==> config.mk <==
export PLATFORM = asap7
export DESIGN_NAME = rx_mac
export DESIGN_NICKNAME = d
export VERILOG_FILES = /design/src/rtl/rx_mac.sv
export SDC_FILE = /design/constraint.sdc
export NUM_CORES = 1
export LEC_CHECK = 0
export CORE_MARGIN = 2.5
export CORE_UTILIZATION = 35
export CORNER = BC
export DETAILED_ROUTE_END_ITERATION = 6
export DONT_BUFFER_PORTS = 1
export PLACE_DENSITY = 0.55
export SLEW_MARGIN = 40
export SYNTH_ARGS = -nofsm -noshare
export SYNTH_HDL_FRONTEND = slang
export SYNTH_SLANG_ARGS = --single-unit
==> constraint.sdc <==
# times in ps, capacitances in fF
create_clock -name clk -period 260 [get_ports clk]
set_clock_uncertainty 5 [all_clocks]
set_input_delay 26 -clock clk [delete_from_list [all_inputs] [get_ports clk]]
set_output_delay 26 -clock clk [all_outputs]
set_load 5 [all_outputs]
==> src/rtl/rx_mac.sv <==
// rx_mac: Ethernet receive MAC. Detects preamble/SFD, strips the FCS, and flags bad frames on tuser at tlast.
// Optional macro RX_MAC_CRC_CHECK_EN builds the CRC-32 residue check into the bad-frame decision.
module rx_mac #(
  parameter int DATA_WIDTH = 8,
  parameter int MIN_FRAME  = 64,
  parameter int MAX_FRAME  = 1518
) (
  input  logic                  clk,
  input  logic                  reset_n,
  input  logic [DATA_WIDTH-1:0] rgmii_mac_rx_data,
  input  logic                  rgmii_mac_rx_dv,
  input  logic                  rgmii_mac_rx_er,
  output logic [DATA_WIDTH-1:0] m_rx_axis_tdata,
  output logic                  m_rx_axis_tvalid,
  output logic                  m_rx_axis_tlast,
  output logic                  m_rx_axis_tuser
);

  localparam logic [DATA_WIDTH-1:0] PRE_BYTE = 8'h55;
  localparam logic [DATA_WIDTH-1:0] SFD_BYTE = 8'hD5;
  localparam logic [10:0]           MIN_LEN  = 11'(MIN_FRAME);
  localparam logic [10:0]           MAX_LEN  = 11'(MAX_FRAME);

  typedef enum logic [1:0] {IDLE, PREAMBLE, PAYLOAD, DROP} state_t;

  state_t                state, next_state;
  logic                  start_frame, accept, end_frame;
  logic [DATA_WIDTH-1:0] dline [4];
  logic [2:0]            dline_cnt;
  logic [DATA_WIDTH-1:0] pend;
  logic                  pend_vld;
  logic [10:0]           byte_cnt;
  logic                  err_flag;
  logic                  crc_bad;
  logic                  frame_bad;

  always_ff @(posedge clk) begin
    if (!reset_n) state <= IDLE;
    else          state <= next_state;
  end

  always_comb begin
    next_state  = state;
    start_frame = 1'b0;
    accept      = 1'b0;
    end_frame   = 1'b0;
    unique case (state)
      IDLE: begin
        if (rgmii_mac_rx_dv)
          next_state = (rgmii_mac_rx_data == PRE_BYTE) ? PREAMBLE : DROP;
      end
      PREAMBLE: begin
        if (!rgmii_mac_rx_dv) begin
          next_state = IDLE;
        end else if (rgmii_mac_rx_data == SFD_BYTE) begin
          next_state  = PAYLOAD;
          start_frame = 1'b1;
        end else if (rgmii_mac_rx_data != PRE_BYTE) begin
          next_state = DROP;
        end
      end
      PAYLOAD: begin
        if (rgmii_mac_rx_dv) begin
          accept = 1'b1;
        end else begin
          end_frame  = 1'b1;
          next_state = IDLE;
        end
      end
      DROP: begin
        if (!rgmii_mac_rx_dv) next_state = IDLE;
      end
      default: next_state = IDLE;
    endcase
  end

`ifdef RX_MAC_CRC_CHECK_EN
  logic [31:0] crc;

  // Reflected CRC-32: shift right, XOR with the bit-reversed polynomial 0xEDB88320.
  function automatic logic [31:0] crc32_byte(input logic [31:0] crc_in, input logic [7:0] d);
    logic [31:0] c;
    c = crc_in ^ {24'd0, d};
    for (int i = 0; i < 8; i++)
      c = c[0] ? ((c >> 1) ^ 32'hEDB88320) : (c >> 1);
    return c;
  endfunction

  always_ff @(posedge clk) begin
    if (!reset_n)         crc <= '1;
    else if (start_frame) crc <= '1;
    else if (accept)      crc <= crc32_byte(crc, rgmii_mac_rx_data);
  end

  assign crc_bad = (crc != 32'hDEBB20E3);
`else
  assign crc_bad = 1'b0;
`endif

  assign frame_bad = err_flag || (byte_cnt < MIN_LEN) || (byte_cnt > MAX_LEN) || crc_bad;

  // The newest byte enters dline[3]; once four are held, dline[0] is the oldest and feeds pend.
  always_ff @(posedge clk) begin
    if (!reset_n) begin
      dline            <= '{default: '0};
      dline_cnt        <= 3'd0;
      pend             <= '0;
      pend_vld         <= 1'b0;
      byte_cnt         <= 11'd0;
      err_flag         <= 1'b0;
      m_rx_axis_tdata  <= '0;
      m_rx_axis_tvalid <= 1'b0;
      m_rx_axis_tlast  <= 1'b0;
      m_rx_axis_tuser  <= 1'b0;
    end else begin
      m_rx_axis_tvalid <= 1'b0;
      if (start_frame) begin
        dline_cnt <= 3'd0;
        pend_vld  <= 1'b0;
        byte_cnt  <= 11'd0;
        err_flag  <= 1'b0;
      end else if (accept) begin
        dline[0] <= dline[1];
        dline[1] <= dline[2];
        dline[2] <= dline[3];
        dline[3] <= rgmii_mac_rx_data;
        if (byte_cnt != '1) byte_cnt <= byte_cnt + 11'd1;
        if (rgmii_mac_rx_er) err_flag <= 1'b1;
        if (dline_cnt == 3'd4) begin
          pend     <= dline[0];
          pend_vld <= 1'b1;
          if (pend_vld) begin
            m_rx_axis_tdata  <= pend;
            m_rx_axis_tvalid <= 1'b1;
            m_rx_axis_tlast  <= 1'b0;
            m_rx_axis_tuser  <= 1'b0;
          end
        end else begin
          dline_cnt <= dline_cnt + 3'd1;
        end
      end else if (end_frame) begin
        if (pend_vld) begin
          m_rx_axis_tdata  <= pend;
          m_rx_axis_tvalid <= 1'b1;
          m_rx_axis_tlast  <= 1'b1;
          m_rx_axis_tuser  <= frame_bad;
        end
        pend_vld  <= 1'b0;
        dline_cnt <= 3'd0;
      end
    end
  end

endmodule

After elaboration in Yosys (flattened, before gate mapping)
Cells that the tools add are included. W data, S select, Z words.

Register bits after elaboration: 69. Input port bits: 12. Output and inout bits: 11.

$add $sub $neg: 2. $lt $le $gt $ge: 2. Equality and inequality tests: 13. Muxes and demuxes: 36. Bitwise logic cells: 2. Reduce and logical (&&, ||, !) cells: 15.

Operators by type and width (number): $mux W8 (4); $mux W1 (22); $mux W2 (6); $add A11 B1 Y11 const B (1); $gt A11 B11 Y1 const B (1); $lt A11 B7 Y1 const B (1); $ne A11 B11 Y1 const B (1); $reduce_and A2 Y1 (5); $mux W3 (3); $reduce_and A3 Y1 (3); $eq A8 B7 Y1 const B (1); $eq A8 B8 Y1 const B (1); $ne A8 B7 Y1 const B (1); $ne A2 B2 Y1 const B (3); $pmux W2 S3 (1); $eq A2 B2 Y1 const B (2); $ne A4 B4 Y1 const B (1); $reduce_and A4 Y1 (1); $reduce_or A2 Y1 (2); $add A3 B1 Y3 const B (1); $eq A3 B3 Y1 const B (1); $eq A2 B1 Y1 const B (1); $logic_not A2 Y1 (1); $logic_or A1 B1 Y1 (2); 3 further kinds (4).

Depth between registers and ports, before layout
Gate-level depths: netlist (run 1).

Depth after elaboration: 6. Mapped depth: 7. Gate-level depth less buffers: 4.

Worst setup path before layout (run 1)
No wires, ideal clock.

Path kind: register to register. From: register byte_cnt[3]. To: register byte_cnt[5]. Library setup time: 15.2 ps. Arrival: 163.0 ps. Setup slack: 76.8 ps. Stages on the path, launching flop included: 6. Buffers on the path: 1. Cell sequence: DFFHQNx1 > OR4x1 > OR5x1 > BUFx6f > OAI21x1 > AND3x2.

Cells in the longest elaborated chain, start to end: 2.

RTL lines: start: declaration (RTL line 32) `logic [10:0] byte_cnt;`; start signal: assignment (RTL line 127) `if (byte_cnt != '1) byte_cnt <= byte_cnt + 11'd1;`; parallel branches: the longest is 2 deep, another holds $add A11 B1 Y11.

Parallel ways; which one is timed is not known. A chain may end at the register's enable or synchronous reset.

Worst setup path after layout (run 1)
Same ends and word-level chain as after synthesis.

==> qor.yml, run 1 <==
run_status:
  run_status: "finished clean"
power:
  p_per_area_nw_per_um2: 15440
  peakVddDrop_uv: 6706
  total_leakage_power_nw: 29.96
detailed_routing:
  routedWlPerCell_um: 1.820
  antenna_left: 0
  wl_m2_um: 357
  viasPerCell: 6.580
  routed_wl_um: 788
  wl_m3_um: 333
  drt_iter0_drc: 67
  vias: 2849
  drc_errors: 0
  drt_pass1_iterations: 4
  wl_m4_um: 75
yosys:
  synth_ff_type: "DFFHQNx1"
  ys_ff_latch: 69
  yosysWarnings: 1
  synth_common_cells: "DFFHQNx1, OA211x2, INVx1"
  synth_most_common_cell: "DFFHQNx1"
  synth_area_um2: 44.32
  synth_top_area_share_pct: 45.39
  synth.distinct_cells: 30
  async_reset_ff_share_pct: 0
  synth_area_leader_cell: "DFFHQNx1"
  syn_area_per_cell_um2: 0.1347
  ys_top_cells_by_area: "DFFHQNx1, OA211x2, NAND2x1"
  synthesis.nets: 341
  netlist_instances: 329
  ys_seq_area_share_pct: 45.39
critical_path:
  worstPathArrival_ps: 238
  cp_max_fo: 10
  path_class: "reg -> reg"
  r2r_setup_slack_ps: 57
  reg2regPathDepth: 4
  critPathRequiredTime_ps: 295
  start_kind: "register"
  end_kind: "register"
finish:
  final_cells: 433
  diodes: 0
  fillers: 592
  drive_gt1_share_pct: 36.83
  layout.nets: 361
  multiInputGateArea_um2: 19.87
  area_growth_pct: 10.03
  register_area_um2: 20.12
  postLayoutCellArea_um2: 48.77
timing:
  rsz0062_at_grt: "no"
  slew_violations: 0
  setup_viol: 0
  period_needed_ps: 203.5
  fin_setup_tns_ps: 0
  fmax_ghz: 4.914
  worstMarginPinSlew_ps: 88.15
  period_share_pct: 78.26
  hold_violations: 0
  worst_slew_margin_rel_pct: 72.45
grt:
  grt-ovfl-total: 0
  grt_pass1_vias: 2428
  grt_usage_pct: 3.585
  grt_max_degree: 43
  grt_pass1_wl_um: 1207
flow_run:
  drv_cap: 0
placed_design:
  place_congestion: 0.5005
  dp_cells: 388
  io_buffers: 0
  dp_hpwl_um: 487.3
  placed_area_um2: 44.98
floorplan:
  start_util_pct: 36.71
  num_rows: 40
  ios: 23
  dieArea_um2: 264.2
  die_w_um: 16.25
  core_area_um2: 120.7
  die_h_um: 16.25
cts:
  clock-sinks: 69
  clk_path_buf_depth: 2
  clk_latency_ps: 47
  cts_made_buffers: 9
  cts_tree: "built"
  cts-root-buf: "BUFx4"
  cts.clk_slew.worst_paths_ps: 16
  htree_levels: 3
worst_hold_path:
  hp-class: "in -> reg"
  hold_depth: 3
==> power breakdown <==
part,leakage (nW),internal [mW],switching (mW)
clock,1.23,0.133,0.144
combinational,17.4,0.0274,0.0284
sequential,11.3,0.413,0.00723
==> final timing paths <==
check                                         startpoint                         to
worst min register to register     dline[8]$_SDFFE_PN0P_     dline[16]$_SDFFE_PN0P_
worst max register to register  byte_cnt[3]$_SDFFE_PP0P_   byte_cnt[5]$_SDFFE_PP0P_
worst max-delay path            byte_cnt[3]$_SDFFE_PP0P_   byte_cnt[5]$_SDFFE_PP0P_
worst min-delay path                     rgmii_mac_rx_dv  dline_cnt[2]$_SDFFE_PP0P_
==> per-stage QoR <==
stage                     utilization, %  power [mW]  worst slack (ps)  hold slack [ps]
after floorplan                        -      0.4796             76.78            30.48
after global placement             37.26      0.4758             54.55            31.52
after detailed placement           37.26      0.4759             52.10            31.51
after CTS                          40.16      0.7544             55.61           0.4878
after global routing               40.40      0.7723             50.12           0.9881
final                              40.40      0.7531             56.52            3.725
==> kinds of logic after synthesis <==
| logic type | synth area share [%] |
|---|---|
| buffers and inverters | 9.770 |
| AOI/OAI and AO/OA | 24.61 |
| and+or+nand+nor | 20.23 |
| DFF | 45.39 |
==> placed cells by master, fill, tap and decap left out <==
master / Yosys / routed
AND2x2: 4 / 4
AND3x1: 5 / 5
AND3x2: 1 / 1
AND4x1: 4 / 4
AND5x1: 1 / 1
AO21x1: 15 / 15
AO31x2: 2 / 2
AOI211x1: 1 / 1
AOI21x1: 1 / 1
BUFx12: 0 / 1
BUFx2: 17 / 30
BUFx3: 5 / 3
BUFx4: 0 / 9
BUFx4f: 1 / 2
DFFHQNx1: 69 / 69
INVx1: 52 / 52
INVx2: 2 / 2
INVx3: 0 / 3
NAND2x1: 37 / 37
NAND3x1: 1 / 1
NOR2x1: 4 / 4
NOR3x1: 6 / 6
NOR3x2: 1 / 1
OA211x2: 59 / 59
OA21x2: 5 / 5
OA31x2: 5 / 5
OAI21x1: 3 / 3
OR2x2: 2 / 2
OR3x1: 16 / 16
OR4x1: 5 / 5
OR4x2: 1 / 1
OR5x1: 3 / 3
==> worst max-delay path, cell delays in order (launching register included) <==
cell      delay, ps
DFFHQNx1         52
OR4x1            34
OR5x1            65
OAI21x1          18
AND3x2           21
==> final cells by class <==
cell class	instances	share of cell area (%)
Sequential cell	69	41.26
Multi-Input combinational cell	182	40.75
Timing Repair Buffer	33	5.022
Inverter	54	4.903
Tap cell	80	4.783
Clock buffer	12	2.840
Clock inverter	3	0.4484
==> flip-flops by register name (all words and copies together), names as in the netlist <==
| signal | flops |
|---|---|
| pend_vld | 1 |
| dline | 32 |
| dline_cnt | 3 |
| state | 2 |
| m_rx_axis_tdata | 8 |
| m_rx_axis_tuser | 1 |
| byte_cnt | 11 |
| pend | 8 |
| err_flag | 1 |
| m_rx_axis_tvalid | 1 |
| m_rx_axis_tlast | 1 |
==> timing repair <==
item / in CTS / in global routing
endpoints found under the hold margin: 55 / 3
gates resized for setup: 0 / 0
setup buffers: 0 / 0
hold buffers: 26 / 4
==> routing by layer <==
layer / GRT usage [%] / vias to the layer above / part of all wire (%)
M1: - / 1170 / -
M2: 8.242 / 1540 / 45
M3: 6.028 / 118 / 42
M4: 2.253 / 18 / 9.5
M5: 1.156 / 3 / 2.4
M6: 0 / 0 / 0.13
M7: 0 / - / 0
Power figures use the tool's default switching activity.
==> inputs of run 2 (changes only) <==
Clock period 260 ps to 200 ps, I/O delays scaled along.
==> qor.yml, run 2 (synthesized netlist as in run 1, its figures left out) <==
run_status:
  run_status: "finished clean"
timing:
  rsz0062_at_grt: "no"
  setup_viol: 0
  fmax_ghz: 5.157
  slew_violations: 0
  worst_slew_margin_rel_pct: 65.59
  period_needed_ps: 193.9
  period_share_pct: 96.96
  whs_ps: 2.289
  hold_violations: 0
  fin_setup_tns_ps: 0
  worstMarginPinSlew_ps: 110.1
cts:
  postCtsHoldBufs: 32
  cts-root-buf: "BUFx4"
  cts.clk_slew.worst_paths_ps: 16
  cts_tree: "built"
  cts_made_buffers: 9
  clk_path_buf_depth: 2
  cts_setup_buffers: 0
  htree_levels: 3
  cts_resized: 0
  clock-sinks: 69
  clk_latency_ps: 47
critical_path:
  r2r_end: "dline[7]$_SDFFE_PN0P_"
  start_kind: "register"
  path_class: "reg -> reg"
  r2r-start: "state[0]$_SDFFE_PN0P_"
  worstPathArrival_ps: 227
  reg2regPathDepth: 6
  end_kind: "register"
  critPathRequiredTime_ps: 233
  r2r_setup_slack_ps: 6
  cp_max_fo: 32
detailed_routing:
  drt_pass1_iterations: 3
  vias: 2817
  routedWlPerCell_um: 1.718
  drc_errors: 0
  viasPerCell: 6.345
  routed_wl_um: 763
  antenna_left: 0
  drt_iter0_drc: 71
finish:
  final_cells: 444
  regMostFlops: "dline"
  drive_gt1_share_pct: 38.74
  fin_util_pct: 41.27
  area_growth_pct: 12.40
  reg_top3: "dline (32), byte_cnt (11)"
  final_common_cell: "DFFHQNx1"
  fillers: 628
  diodes: 0
  layout.nets: 371
  final_cell_mix: "DFFHQNx1, OA211x2, INVx1, NAND2x1, BUFx2"
  largest_register_ffs: 32
  register_area_um2: 20.12
  multiInputGateArea_um2: 19.87
placed_design:
  dp_cells: 396
  place_congestion: 0.4955
  io_buffers: 0
  dp_hpwl_um: 502.6
power:
  p_per_area_nw_per_um2: 19620
  peakVddDrop_uv: 11030
  total_leakage_power_nw: 31.53
  total_power_mw: 0.9774
worst_hold_path:
  min_from: "rgmii_mac_rx_dv"
  hp-class: "in -> reg"
  whs_endpoint: "state[1]$_SDFFE_PN0P_"
  hold_depth: 2
grt:
  grt_usage_pct: 3.591
  grt_pass1_vias: 2567
  grt_max_degree: 47
  grt-ovfl-total: 0
  grt_pass1_wl_um: 1232
floorplan:
  die_w_um: 16.25
  ios: 23
  core_area_um2: 120.7
  start_util_pct: 36.71
  num_rows: 40
  dieArea_um2: 264.2
  die_h_um: 16.25
flow_run:
  drv_cap: 0
run 2: changes by cell type in the layout (fill, tap and decap cells not counted), sizes merged:
cell | previous run | this run
BUF | 45 | 57
INV | 57 | 56
run 2: how the worst max path moves through the flow:
stage	startpoint	to	slack, ps	cells past startpoint
floorplan	byte_cnt[3]$_SDFFE_PP0P_	byte_cnt[5]$_SDFFE_PP0P_	17	5
global placement	byte_cnt[0]$_SDFFE_PP0P_	byte_cnt[5]$_SDFFE_PP0P_	13	5
detailed placement	byte_cnt[0]$_SDFFE_PP0P_	byte_cnt[5]$_SDFFE_PP0P_	13	5
CTS	byte_cnt[0]$_SDFFE_PP0P_	byte_cnt[5]$_SDFFE_PP0P_	14	5
global route	state[0]$_SDFFE_PN0P_	dline[0]$_SDFFE_PN0P_	3	6
finish	state[0]$_SDFFE_PN0P_	dline[7]$_SDFFE_PN0P_	6	6
run 2: critical path, stage by stage (launching register included):
cell,delay (ps)
DFFHQNx1,51
INVx2,18
OR3x1,29
BUFx6f,22
NAND2x1,14
OA211x2,21
BUFx2,13
run 2: area by class of cell:
type                    instances  area share [%]
repair buffers                 43           6.965
clock inverters                 2          0.3512
inverters                      54           4.800
well taps                      80           4.682
flip-flops and latches         69           40.39
multi-input cells             182           39.89
clock buffers                  14           2.927
run 2: through the flow:
| step | worst slack, ps | area, um2 |
|---|---|---|
| after floorplan | 16.78 | 44.32 |
| after global placement | 13.36 | 45.85 |
| after detailed placement | 12.50 | 45.85 |
| after CTS | 13.77 | 49.82 |
| after global routing | 2.848 | 49.82 |
| final | 6.087 | 49.82 |
run 2: routing by layer:
layer	global-route usage (%)	wire (um)
M2	8.354	343
M3	6.220	333
M4	2.208	72
M5	0.8518	13
M6	0	0
M7	0	0
run 2: where the power goes:
group	switching (mW)	internal (mW)
registers	0.00877	0.537
logic	0.0379	0.0373
clock network	0.188	0.168
total	0.235	0.742
==> inputs of run 3 (changes only) <==
Settings changed: BUFFER_PORTS_ARGS set to -buffer_cell BUFx4_ASAP7_75t_R, DONT_BUFFER_PORTS 1 to not set, PLACE_DENSITY 0.55 to 0.59.
Clock period 200 ps to 170 ps, I/O delays scaled along.
==> qor.yml, run 3 (synthesized netlist as in run 1, its figures left out) <==
finish:
  fin_util_pct: 44.65
  regMostFlops: "dline"
  reg_top3: "dline (32), byte_cnt (11)"
  final_cell_mix: "DFFHQNx1, OA211x2, INVx1, NAND2x1, BUFx4"
  final_common_cell: "DFFHQNx1"
  area_growth_pct: 21.61
  largest_register_ffs: 32
  layout.nets: 397
  final_cells: 470
  postLayoutCellArea_um2: 53.90
  drive_gt1_share_pct: 44.36
  fillers: 575
  diodes: 0
detailed_routing:
  wl_m2_um: 354
  wl_m4_um: 37
  drt_iter0_drc: 112
  antenna_left: 0
  drt_pass1_iterations: 3
  drc_errors: 0
  routed_wl_um: 748
  routedWlPerCell_um: 1.591
  vias: 2923
  wl_m3_um: 333
  viasPerCell: 6.219
critical_path:
  start_kind: "register"
  end_kind: "register"
  worstPathArrival_ps: 205
  cp_max_fo: 10
  critPathRequiredTime_ps: 205
  path_class: "reg -> reg"
run_status:
  run_status: "finished, violations left"
  violations: "setup timing"
grt:
  grt_pass1_vias: 2592
  grt_pass1_wl_um: 1215
  grt_usage_pct: 3.514
  grt_max_degree: 50
  grt-ovfl-total: 0
power:
  p_per_area_nw_per_um2: 25630
  total_power_mw: 1.381
  peakVddDrop_uv: 12110
  total_leakage_power_nw: 36.55
timing:
  whs_ps: 3.163
  setup_viol: 1
  worst_slew_margin_rel_pct: 75.65
  hold_violations: 0
  period_share_pct: 100.0
  fin_setup_tns_ps: -0.07126
  rsz0062_at_grt: "yes"
  period_needed_ps: 170.1
  slew_violations: 0
  fin_ws_ps: -0.07126
  fmax_ghz: 5.880
  worstMarginPinSlew_ps: 77.92
floorplan:
  die_w_um: 16.25
  core_area_um2: 120.7
  die_h_um: 16.25
  ios: 23
  dieArea_um2: 264.2
  start_util_pct: 36.71
  num_rows: 40
cts:
  htree_levels: 3
  cts-root-buf: "BUFx4"
  clk_latency_ps: 47
  cts_tree: "built"
  cts_made_buffers: 9
  clk_path_buf_depth: 2
  clock-sinks: 69
  cts.clk_slew.worst_paths_ps: 19
placed_design:
  dp_hpwl_um: 539
  dp_cells: 435
  dp_slack_ps: -1.742
  placed_area_um2: 49.75
  place_congestion: 0.5115
  io_buffers: 22
flow_run:
  drv_cap: 0
worst_hold_path:
  hp-class: "in -> reg"
==> run 3: cell types whose count changed in the layout (fill, tap and decap cells not counted), moves of 2 or more <==
cell,before,now
DFFHQNx1,69,67
BUFx3,8,24
DFFHQNx2,0,2
BUFx2,33,18
INVx6,0,2
BUFx24,0,3
BUFx4,9,31
BUFx4f,4,2
==> run 3: repair_timing <==
| item | 4_1_cts | 5_1_grt |
|---|---|---|
| gates resized for setup | 0 | 3 |
| hold buffers | 13 | 5 |
| setup buffers | 0 | 1 |
| endpoints found under the hold margin | 12 | 5 |
| setup endpoints to repair | 0 | 18 |
==> run 3: where the power goes <==
| group | leakage [nW] | switching (mW) | internal, mW |
|---|---|---|---|
| Combinational | 22.7 | 0.0487 | 0.0516 |
| Sequential | 11.4 | 0.0103 | 0.631 |
| Clock | 2.39 | 0.252 | 0.388 |
| Total | 36.6 | 0.311 | 1.07 |
==> run 3: worst paths after layout <==
| path | start | to | slack [ps] | cells after the start |
|---|---|---|---|---|
| hold reg to reg | dline[24]$_SDFFE_PN0P_ | pend[0]$_SDFFE_PN0P_ | 44 | 2 |
| setup / recovery | byte_cnt[0]$_SDFFE_PP0P_ | byte_cnt[5]$_SDFFE_PP0P_ | -0.07 | 5 |
| hold / removal | rgmii_mac_rx_data[4] | dline[4]$_SDFFE_PN0P_ | 3 | 3 |
| setup reg to reg | byte_cnt[0]$_SDFFE_PP0P_ | byte_cnt[5]$_SDFFE_PP0P_ | -0.07 | 5 |
==> run 3: area by class of cell <==
cell class / instances / area, um2 / area share (%)
clock buffer: 13 / 2.347 / 4.355
sequential: 69 / 20.15 / 37.38
tap: 80 / 2.333 / 4.328
timing repair buffer: 69 / 6.357 / 11.79
clock inverter: 3 / 0.3062 / 0.5680
multi-input combinational: 182 / 20.00 / 37.11
inverter: 54 / 2.406 / 4.463
==> run 3: metal layers <==
| layer | track usage (%) | share of wire [%] | vias up |
|---|---|---|---|
| M6 | 0 | 0 | 0 |
| M3 | 6.051 | 45 | 71 |
| M7 | 0 | 0 | - |
| M4 | 1.200 | 4.9 | 18 |
| M1 | - | - | 1243 |
| M2 | 8.491 | 47 | 1591 |
| M5 | 1.506 | 2.9 | 0 |
==> run 3: worst max-delay path, stage by stage, from the launching register on <==
cell and delay (ps):
DFFHQNx1 45, OR4x1 32, OR5x1 30, BUFx6f 18
OAI21x1 10, AND3x2 21
